### src/rtl/uart_tx.sv
// rtl/uart_tx.sv - 8-N-1 UART transmitter, one byte per start pulse, done pulse after stop.
// Optional even parity bit between D7 and stop when UART_TX_PARITY_EN is defined.
module uart_tx #(
  parameter int CLK_FREQ  = 50_000_000,
  parameter int BAUD_RATE = 500_000
) (
  input  logic       clk,
  input  logic       rst_n,
  input  logic       start,
  input  logic [7:0] data,
  output logic       rs232_tx,
  output logic       done
);

  localparam int BAUD_DIV = CLK_FREQ / BAUD_RATE;
  localparam int CW       = $clog2(BAUD_DIV);
  localparam logic [CW-1:0] BIT_END = CW'(BAUD_DIV - 1);

  localparam logic [2:0] IDLE   = 3'd0;
  localparam logic [2:0] START  = 3'd1;
  localparam logic [2:0] DATA   = 3'd2;
  localparam logic [2:0] STOP   = 3'd4;
`ifdef UART_TX_PARITY_EN
  localparam logic [2:0] PARITY = 3'd3;
`endif

  logic [2:0]    state;
  logic [CW-1:0] baud_cnt;
  logic [2:0]    bit_cnt;
  logic [7:0]    shift;
`ifdef UART_TX_PARITY_EN
  logic          parity_bit;
`endif

  // rs232_tx is updated on the same edge as the state so the line is a clean register output.
  always_ff @(posedge clk or negedge rst_n) begin
    if (!rst_n) begin
      state      <= IDLE;
      baud_cnt   <= '0;
      bit_cnt    <= '0;
      shift      <= '0;
      rs232_tx   <= 1'b1;
      done       <= 1'b0;
`ifdef UART_TX_PARITY_EN
      parity_bit <= 1'b0;
`endif
    end else begin
      done <= 1'b0;
      case (state)
        IDLE: begin
          if (start) begin
            state      <= START;
            rs232_tx   <= 1'b0;
            shift      <= data;
            baud_cnt   <= '0;
            bit_cnt    <= '0;
`ifdef UART_TX_PARITY_EN
            parity_bit <= ^data;
`endif
          end
        end
        default: begin
          if (baud_cnt != BIT_END) begin
            baud_cnt <= baud_cnt + 1'b1;
          end else begin
            baud_cnt <= '0;
            case (state)
              START: begin
                state    <= DATA;
                rs232_tx <= shift[0];
              end
              DATA: begin
                if (bit_cnt == 3'd7) begin
`ifdef UART_TX_PARITY_EN
                  state    <= PARITY;
                  rs232_tx <= parity_bit;
`else
                  state    <= STOP;
                  rs232_tx <= 1'b1;
`endif
                end else begin
                  bit_cnt  <= bit_cnt + 3'd1;
                  shift    <= shift >> 1;
                  rs232_tx <= shift[1];
                end
              end
`ifdef UART_TX_PARITY_EN
              PARITY: begin
                state    <= STOP;
                rs232_tx <= 1'b1;
              end
`endif
              STOP: begin
                state    <= IDLE;
                rs232_tx <= 1'b1;
                done     <= 1'b1;
              end
              default: begin
                state    <= IDLE;
                rs232_tx <= 1'b1;
              end
            endcase
          end
        end
      endcase
    end
  end

endmodule

### config.mk
export PLATFORM = asap7
export DESIGN_NAME = uart_tx
export DESIGN_NICKNAME = d
export VERILOG_FILES = /design/src/rtl/uart_tx.sv
export SDC_FILE = /design/constraint.sdc
export NUM_CORES = 1
export LEC_CHECK = 0
export BUFFER_PORTS_ARGS = -buffer_cell BUFx2_ASAP7_75t_R
export CELL_PAD_IN_SITES_DETAIL_PLACEMENT = 0
export CELL_PAD_IN_SITES_GLOBAL_PLACEMENT = 1
export CORE_ASPECT_RATIO = 0.5
export CORE_MARGIN = 0.75
export CORE_UTILIZATION = 52
export CORNER = WC
export DETAILED_ROUTE_END_ITERATION = 12
export HOLD_SLACK_MARGIN = 2.0
export PLACE_DENSITY_LB_ADDON = 0.1
export REMOVE_ABC_BUFFERS = 1
export SYNTH_ARGS = -nofsm -noshare
export SYNTH_HDL_FRONTEND = slang
export SYNTH_SLANG_ARGS = --single-unit
export TNS_END_PERCENT = 1
### constraint.sdc
# times in ps, capacitances in fF
create_clock -name clk -period 1020 [get_ports clk]
set_input_delay 0 -clock clk [delete_from_list [all_inputs] [get_ports clk]]
set_output_delay 0 -clock clk [all_outputs]
set_load 5 [all_outputs]
==> metrics, run 1 <==
status=complete, no violations; # IOs=13; internal reg-to-reg setup slack=between 500 and 600 ps; CP Capture Type=flip-flop; Hold Crit Class=in -> reg; FF-to-FF End=baud_cnt[6]; CTS sink count=23; # Max-Cap Violations=0; filler cell count=225; Unique masters post-synth=29; vias in the first global route=1394; Post-DRT Antenna Nets=0; top-area cell type share of the netlist area=43.0%; share of layout cells above drive strength 1=33.0%; min-delay src=data[0]; clock latency on the worst-skew pair=71 ps; first-pass GRT wire length=580 um; # setup viols final=0; max-slew violation count=0; Tmin final=456 ps; Slew @ Worst Pin=156 ps; cell area after layout=23.5 sq um; wire length per cell=1.54 um; Final Util=approximately three fifths; CTS root buf=BUFx2; crit path DAT=497 ps; final setup margin=564 ps; # Post-CTS Setup Buffers=0; crit path kind=reg -> reg; DR DRC count=0; startpoint types=flip-flop; hold path endpoint=shift[0]; Leak=0.260 uW; Fin. Hold Viols=0; Post-Syn Area per Cell=0.144 sq um; worst clock skew=6.86 ps; Synth top cells by count=23 x DFFASRHQNx1, 14 x AO21x1, 14 x INVx1; top cell type by total area after synthesis=DFFASRHQNx1; DR pass1 iterations=3; Area Growth Syn to Fin=15.7%; initial core utilization=53.4%; floorplan row count=16; pwr dens=roughly 1100 nW/um^2; chip width=10.3 um; leading post-synthesis cells by cell area=DFFASRHQNx1 43%, AO21x1 6.0%, OA211x2 5.7%; TritonCTS clock tree=done; largest net degree at the start of global routing=24; hold path cells=4; Worst R2R Start=state[1]; slowest CP cell=DFFASRHQNx1; Clk pin slew, worst setup/hold paths=58 ps; Setup Total Neg Slack=0 ps; count leader, synth=DFFASRHQNx1; flop and latch count out of synthesis=23; Synth Cell Area=approximately 20 sq um; grt total ovfl=0; Seq/Total Area, Yosys=43.0%; Detailed Route WL=339 um; Core ar.=roughly 38 sq um; Avg Vias per Cell=6.56; CP cell instances=NAND3x1 > BUFx2 > OR2x2 > AO221x1 > OAI21x1; Top FF cell, synth=DFFASRHQNx1; Max Freq=2190 MHz; Detail Placement HPWL=230 um; Die H=around 6 um; Max Buffers Root-to-Sink=2; area of the die=~61 sq um; RSZ-0062 raised after global routing=false; GPL Wtd Cong=0.534; Async SR Flop Fraction=100%; drt initial violations=25; diodes inserted=0; total track usage=7.32%; Slew HR=51.2%; CP required=1061 ps; Cell Area, Placed=around 22 sq um; Syn Inst Count=141; final cycle utilization of the critical path=44.7%; Max VDD drop=568 uV; CP Max Fanout=15; CP max stage delay=140 ps; Nets=200; H-tree depth=1; Synthesis Warnings=1; input/output buffers=12; CTS Buf Count=3; Placement Setup Slack=574 ps; total power=25.8 uW; DR vias=roughly 1400; FF-to-FF path depth=5
power breakdown:
group	internal, uW	total [uW]	switching [uW]
Clock	3.12	9.20	6.08
Combinational	1.19	2.74	1.35
Sequential	13.8	13.9	0
what timing repair did:
action,in CTS,in global routing
hold buffers,20,1
gates resized for setup,0,0
endpoints found under the hold margin,35,1
registers in the layout (all words and copies together), names as in the netlist:
register	flops
shift	8
baud_cnt	7
bit_cnt	3
state	3
done	1
rs232_tx	1
critical path: cells and delay by family, from the launching register on:
kind | cells | cell delay (ps)
compound gates | 2 | 80
buf+inv | 1 | 81
simple gates | 2 | 122
flops | 1 | 140
area by class of cell:
cell class,instances,area [sq um],share of cell area (%)
inverter,14,0.612,2.61
tie,23,1.01,4.28
timing repair buffer,34,2.48,10.6
tap,32,0.933,3.97
sequential,23,8.72,37.1
multi-input combinational,90,9.45,40.2
clock buffer,4,0.292,1.24
metrics by stage:
| step | cells | hold slack [ps] |
|---|---|---|
| floorplan | 150 | -42.8 |
| global placement | 195 | 34.6 |
| detailed placement | 195 | 35.4 |
| CTS | 219 | 4.25 |
| global route | 220 | 2.28 |
| finish | 220 | 7.32 |
cells in the final DEF (no fill, tap or decap), types with 4 or more instances in the layout:
master	netlist	final
OAI21x1	4	4
AOI21x1	8	8
NOR2x1	11	11
AND4x1	4	4
NAND2x1	4	4
TIEHIx1	1	23
BUFx2	5	38
OA211x2	10	10
DFFASRHQNx1	23	23
AO21x1	14	14
INVx1	14	14
AND2x2	4	4
OR3x1	4	4
worst max-delay path by stage:
stage	start	to	slack (ps)	depth (start not counted)
2_1_floorplan	state[0]	baud_cnt[5]	605	4
3_3_place_gp	state[0]	baud_cnt[5]	573	5
3_5_place_dp	state[1]	baud_cnt[6]	574	5
4_1_cts	state[1]	baud_cnt[6]	565	5
5_1_grt	state[1]	baud_cnt[5]	550	5
6_report	state[1]	baud_cnt[6]	564	5
cells by family after synthesis:
| logic type | count (synthesis) | synth area share (%) |
|---|---|---|
| AOI/OAI and AO/OA | 46 | 24.6 |
| xor gates and xnor gates | 1 | 0.790 |
| buffers and inverters | 27 | 10.3 |
| DFF | 23 | 43.0 |
| other | 1 | 0.216 |
| and+or+nand+nor | 43 | 21.1 |
per-layer routing:
layer  wire (um)  global-route usage [%]
M2           141                    16.9
M4            31                    2.73
M7             0                       0
M3           161                    14.8
M5             4                   0.956
M6             0                       0
Power figures use the tool's default switching activity.
==> inputs of run 2 (changes only) <==
--- a/config.mk
+++ b/config.mk
@@ -10,7 +10,7 @@
 export CELL_PAD_IN_SITES_GLOBAL_PLACEMENT = 1
 export CORE_ASPECT_RATIO = 0.5
 export CORE_MARGIN = 0.75
-export CORE_UTILIZATION = 52
+export CORE_UTILIZATION = 48
 export CORNER = WC
 export DETAILED_ROUTE_END_ITERATION = 12
 export HOLD_SLACK_MARGIN = 2.0
==> constraint.sdc (replaced) <==
# times in ps, capacitances in fF
create_clock -name clk -period 425 [get_ports clk]
set_input_delay 0 -clock clk [delete_from_list [all_inputs] [get_ports clk]]
set_output_delay 0 -clock clk [all_outputs]
set_load 5 [all_outputs]
==> metrics, run 2 (same netlist as run 1, synthesis figures left out) <==
GRT Max-Usage Layer=M2; # setup viols final=0 (unchanged); Detail Placement HPWL=246 um (+6.6%); wire length per cell=1.55 um (+0.35%); Cell Count, Final, Fillers Out=227 (+3.2%); largest net degree at the start of global routing=24 (unchanged); crit path kind=reg -> reg; # IOs=13 (unchanged); Max VDD drop=1110 uV (+95%); crit path DAT=442 ps (-55 ps); Comb power frac=9.2% (-1.4 points); area of the die=65.2 sq um (+6.6%); CP Max Fanout=13 (-2); grt total ovfl=0 (unchanged); GR Util M3=14.9% (+0.068 points); Post-DRT Antenna Nets=0 (unchanged); CTS sink count=23 (unchanged); chip width=10.7 um (+3.5%); CTS root buf=BUFx2; Tmin final=396 ps (-60.4 ps); crit path from=baud_cnt[6]; DR vias=1469 (+1.8%); Detailed Route WL=351 um (+3.5%); drt initial violations=26 (+4.0%); # hold bufs at CTS=21 (+5.0%); CP Capture Type=flip-flop; first-pass GRT wire length=598 um (+3.1%); Leak=0.281 uW (+7.9%); clock latency on the worst-skew pair=73 ps (about the same); Worst R2R Start=baud_cnt[6]; Max Buffers Root-to-Sink=2 (unchanged); # Post-CTS Setup Buffers=0 (unchanged); CTS Buf Count=3 (unchanged); max-slew violation count=0 (unchanged); DR DRC count=0 (unchanged); share of layout cells above drive strength 1=35.4% (+2.4 points); initial core utilization=51.2% (-2.2 points); Placed Cells=202 (+3.6%); H-tree depth=1 (unchanged); GR Util M2=16.9% (-0.088 points); Largest Register=shift; Core ar.=39.7 sq um (+4.3%); CTS resizes=0 (unchanged); Clk pin slew, worst setup/hold paths=59 ps (about the same); most common cell after layout, fill and taps aside=BUFx2; CP required=471 ps (-590 ps); Die H=6.10 um (+3.0%); total track usage=7.26% (-0.055 points); max FFs per register=8 (unchanged); sw frac=26.9% (-1.9 points); Setup Total Neg Slack=0 ps (unchanged); Slew @ Worst Pin=156 ps (+0.313 ps); FF-to-FF path depth=4 (-1); startpoint types=flip-flop; input/output buffers=12 (unchanged); Fin. Hold Viols=0 (unchanged); min-delay src=data[7]; RSZ-0062 raised after global routing=false; status=complete, no violations; Area Growth Syn to Fin=19.3%; TritonCTS clock tree=done; Flop pwr share=48.8% (-4.9 points); floorplan row count=16 (unchanged); Max Freq=2530 MHz (+15%); M4 usage=2.52% (-0.21 points); Hold Crit Class=in -> reg; GPL Wtd Cong=0.559 (+4.8%); most frequent cells in the layout=43 x BUFx2, 23 x DFFASRHQNx1, 23 x TIEHIx1; Switching Power=18.3 uW (+150%); Slew HR=51.1% (-0.098 points); internal reg-to-reg setup slack=29 ps (-535 ps); Clk network pwr share=41.9% (+6.2 points); vias in the first global route=1379 (-1.1%); internal power=49.4 uW (+170%); worst clock skew=7.62 ps (+0.759 ps); DR pass1 iterations=2 (-1); # Max-Cap Violations=0 (unchanged); diodes inserted=0 (unchanged); FF-to-FF End=shift[6]; Nets=207 (+3.5%); Avg Vias per Cell=6.47 (-1.3%); Largest regs=shift x8, baud_cnt x7; final cycle utilization of the critical path=93.1% (+48 points); pwr dens=2810 nW/um^2 (+160%); crit path capture=shift[6]
-- run 2: cell count changes in the layout (fill, tap and decap cells not counted) --
cell    change
BUFx10      +1
BUFx6f      +1
BUFx2       +5
-- run 2: cell type report --
type,instances,area (sq um)
Inverter,14,0.612
Multi-Input combinational cell,90,9.45
Timing Repair Buffer,41,3.06
Sequential cell,23,8.72
Tie cell,23,1.01
Tap cell,32,0.933
Clock buffer,4,0.423
Fill cell,244,15.5
-- run 2: per-stage QoR --
step	utilization, %	instance area (sq um)	setup WS [ps]	hold slack, ps	power, uW
after detailed placement	56.1	22.2	39.4	35.6	38.1
final	61.0	24.2	29.2	5.46	68.0
after CTS	61.0	24.2	31.6	3.81	68.7
after floorplan	-	19.8	9.81	-42.8	35.6
after global placement	56.1	22.2	41.2	34.6	38.1
after global routing	61.0	24.2	21.3	3.70	70.2
-- run 2: layer usage --
metal / routed length [um] / vias to the layer above
M7: 0 / -
M6: 0 / 0
M5: 4 / 0
M4: 31 / 10
M3: 170 / 67
M2: 145 / 815
M1: - / 577
-- run 2: worst max-delay path, stage by stage, from the launching register on --
cell and delay [ps]:
DFFASRHQNx1 126, OR2x2 49, OR4x1 103, OA211x2 69
AOI21x1 19
-- run 2: worst min-delay path by stage --
stage | to | slack (ps) | depth (start not counted)
global route | shift[7] | 4 | 4
global placement | baud_cnt[5] | 35 | 1
detailed placement | baud_cnt[5] | 36 | 1
floorplan | rs232_tx | -43 | 0
CTS | shift[7] | 4 | 4
finish | shift[7] | 5 | 4
-- run 2: power groups by stage --
stage          registers, uW  logic (uW)  clock network (uW)
5_1_grt                 33.2        6.75                30.2
2_1_floorplan           34.4        1.26                   0
4_1_cts                 33.2        6.25                29.3
3_3_place_gp            34.4        3.73                   0
6_report                33.2        6.27                28.5
3_5_place_dp            34.4        3.76                   0
==> inputs of run 3 (changes only) <==
--- a/config.mk
+++ b/config.mk
@@ -9,8 +9,8 @@
 export CELL_PAD_IN_SITES_DETAIL_PLACEMENT = 0
 export CELL_PAD_IN_SITES_GLOBAL_PLACEMENT = 1
 export CORE_ASPECT_RATIO = 0.5
-export CORE_MARGIN = 0.75
-export CORE_UTILIZATION = 48
+export CORE_MARGIN = 1.2
+export CORE_UTILIZATION = 43
 export CORNER = WC
 export DETAILED_ROUTE_END_ITERATION = 12
 export HOLD_SLACK_MARGIN = 2.0
==> constraint.sdc (replaced) <==
# times in ps, capacitances in fF
create_clock -name clk -period 320 [get_ports clk]
set_input_delay 0 -clock clk [delete_from_list [all_inputs] [get_ports clk]]
set_output_delay 0 -clock clk [all_outputs]
set_load 5 [all_outputs]
==> metrics, run 3 (same netlist as run 1, synthesis figures left out) <==
status=complete, but fails checks; failing checks=setup timing; vias in the first global route=1491 (+8.1%); grt total ovfl=0 (unchanged); max FFs per register=8 (unchanged); largest net degree at the start of global routing=19 (-21%); Largest Register=shift; Max VDD drop=1670 uV (+51%); Nets=235 (+14%); Cell Count, Final, Fillers Out=257 (+13%); Fin. Hold Viols=0 (unchanged); Largest regs=shift x8, baud_cnt x7; max-slew violation count=0 (unchanged); most common cell after layout, fill and taps aside=BUFx2; startpoint types=flip-flop; drt initial violations=35 (+35%); Placed Cells=231 (+14%); # setup viols final=19 (+19); total track usage=6.05% (-1.2 points); final setup margin=-40.2 ps (-69.4 ps); Area Growth Syn to Fin=31.6%; diodes inserted=0 (unchanged); Hold Crit Class=in -> async; floorplan row count=17 (+1); clock latency on the worst-skew pair=74 ps (about the same); Clk pin slew, worst setup/hold paths=67 ps (+8 ps); Detail Placement HPWL=299 um (+22%); TritonCTS clock tree=done; most frequent cells in the layout=62 x BUFx2, 23 x DFFASRHQNx1, 23 x TIEHIx1; CTS sink count=23 (unchanged); area of the die=87.9 sq um (+35%); CTS root buf=BUFx2; # IOs=13 (unchanged); DR DRC count=0 (unchanged); worst clock skew=10.2 ps (+2.59 ps); initial core utilization=45.7% (-5.4 points); Avg Vias per Cell=6.27 (-3.1%); pwr dens=3430 nW/um^2 (+22%); share of layout cells above drive strength 1=45.7% (+10 points); Tmin final=360 ps (-35.6 ps); Post-DRT Antenna Nets=0 (unchanged); input/output buffers=12 (unchanged); Placement Setup Slack=-47.5 ps (-86.9 ps); Max Buffers Root-to-Sink=2 (unchanged); CTS Buf Count=3 (unchanged); RSZ-0062 raised after global routing=true; crit path DAT=410 ps (-32 ps); Slew @ Worst Pin=91.1 ps (-65.3 ps); Slew HR=71.5% (+20 points); DR vias=1611 (+9.7%); Leak=0.350 uW (+25%); first-pass GRT wire length=682 um (+14%); H-tree depth=1 (unchanged); Die H=7.26 um (+19%); chip width=12.1 um (+13%); total power=91.5 uW (+35%); GPL Wtd Cong=0.541 (-3.3%); CP Capture Type=flip-flop; CP Max Fanout=13 (unchanged); final cycle utilization of the critical path=113% (+19 points); Max Freq=2780 MHz (+9.9%); CP required=370 ps (-101 ps); DR pass1 iterations=4 (+2); wire length per cell=1.58 um (+1.9%); Detailed Route WL=405 um (+15%); Core ar.=44.4 sq um (+12%); Setup Total Neg Slack=-565 ps (-565 ps); # Max-Cap Violations=0 (unchanged); crit path kind=reg -> reg
run 3: worst max-delay path, stage by stage, from the launching register on:
cell and delay, ps:
DFFASRHQNx1 121, OR2x2 47, OR4x1 60, BUFx6f 37, OA211x2 52, AOI21x1 20
run 3: per-layer routing:
layer / vias up / GRT usage (%) / wire [um]
M6: 0 / 0 / 0
M1: 633 / - / -
M7: - / 0 / 0
M3: 94 / 12.9 / 209
M2: 870 / 13.7 / 154
M4: 14 / 2.06 / 36
M5: 0 / 0.503 / 5
run 3: path summary, 6_finish.rpt:
path / from / slack, ps / to / cells past startpoint
worst max-delay path: baud_cnt[1] / -40 / shift[4] / 5
worst min-delay path: rst_n / 13 / shift[1] / 5
worst max register to register: baud_cnt[1] / -40 / shift[4] / 5
worst min register to register: shift[4] / 102 / shift[3] / 2
max in group asynchronous: rst_n / 242 / rs232_tx / 5
min in group clk: data[5] / 15 / shift[5] / 6
run 3: power breakdown:
part	switching, uW	internal (uW)
clock network	20.7	17.9
logic	4.53	4.03
registers	0	44.0
total	25.2	65.9
run 3: area by class of cell:
cell class,count,area (sq um)
tie,23,1.01
fill,256,17.7
sequential,23,8.72
timing repair buffer,69,5.35
inverter,14,0.612
tap,34,0.991
multi-input combinational,90,9.61
clock buffer,4,0.423
run 3: metrics by stage:
| step | hold WS, ps | util (%) | area, sq um |
|---|---|---|---|
| after floorplan | -42.8 | - | 19.8 |
| after global placement | 17.4 | 55.2 | 24.5 |
| after detailed placement | 16.6 | 55.2 | 24.5 |
| after CTS | 2.73 | 59.9 | 26.6 |
| after global routing | 15.1 | 60.2 | 26.7 |
| final | 13.4 | 60.2 | 26.7 |
run 3: what timing repair did:
action,in CTS,in global routing
gates cloned,0,0
hold buffers,21,1
setup endpoints to repair,21,23
hold endpoints to repair,35,1
pin swaps,7,5
resized for setup,6,2
setup buffers,0,0
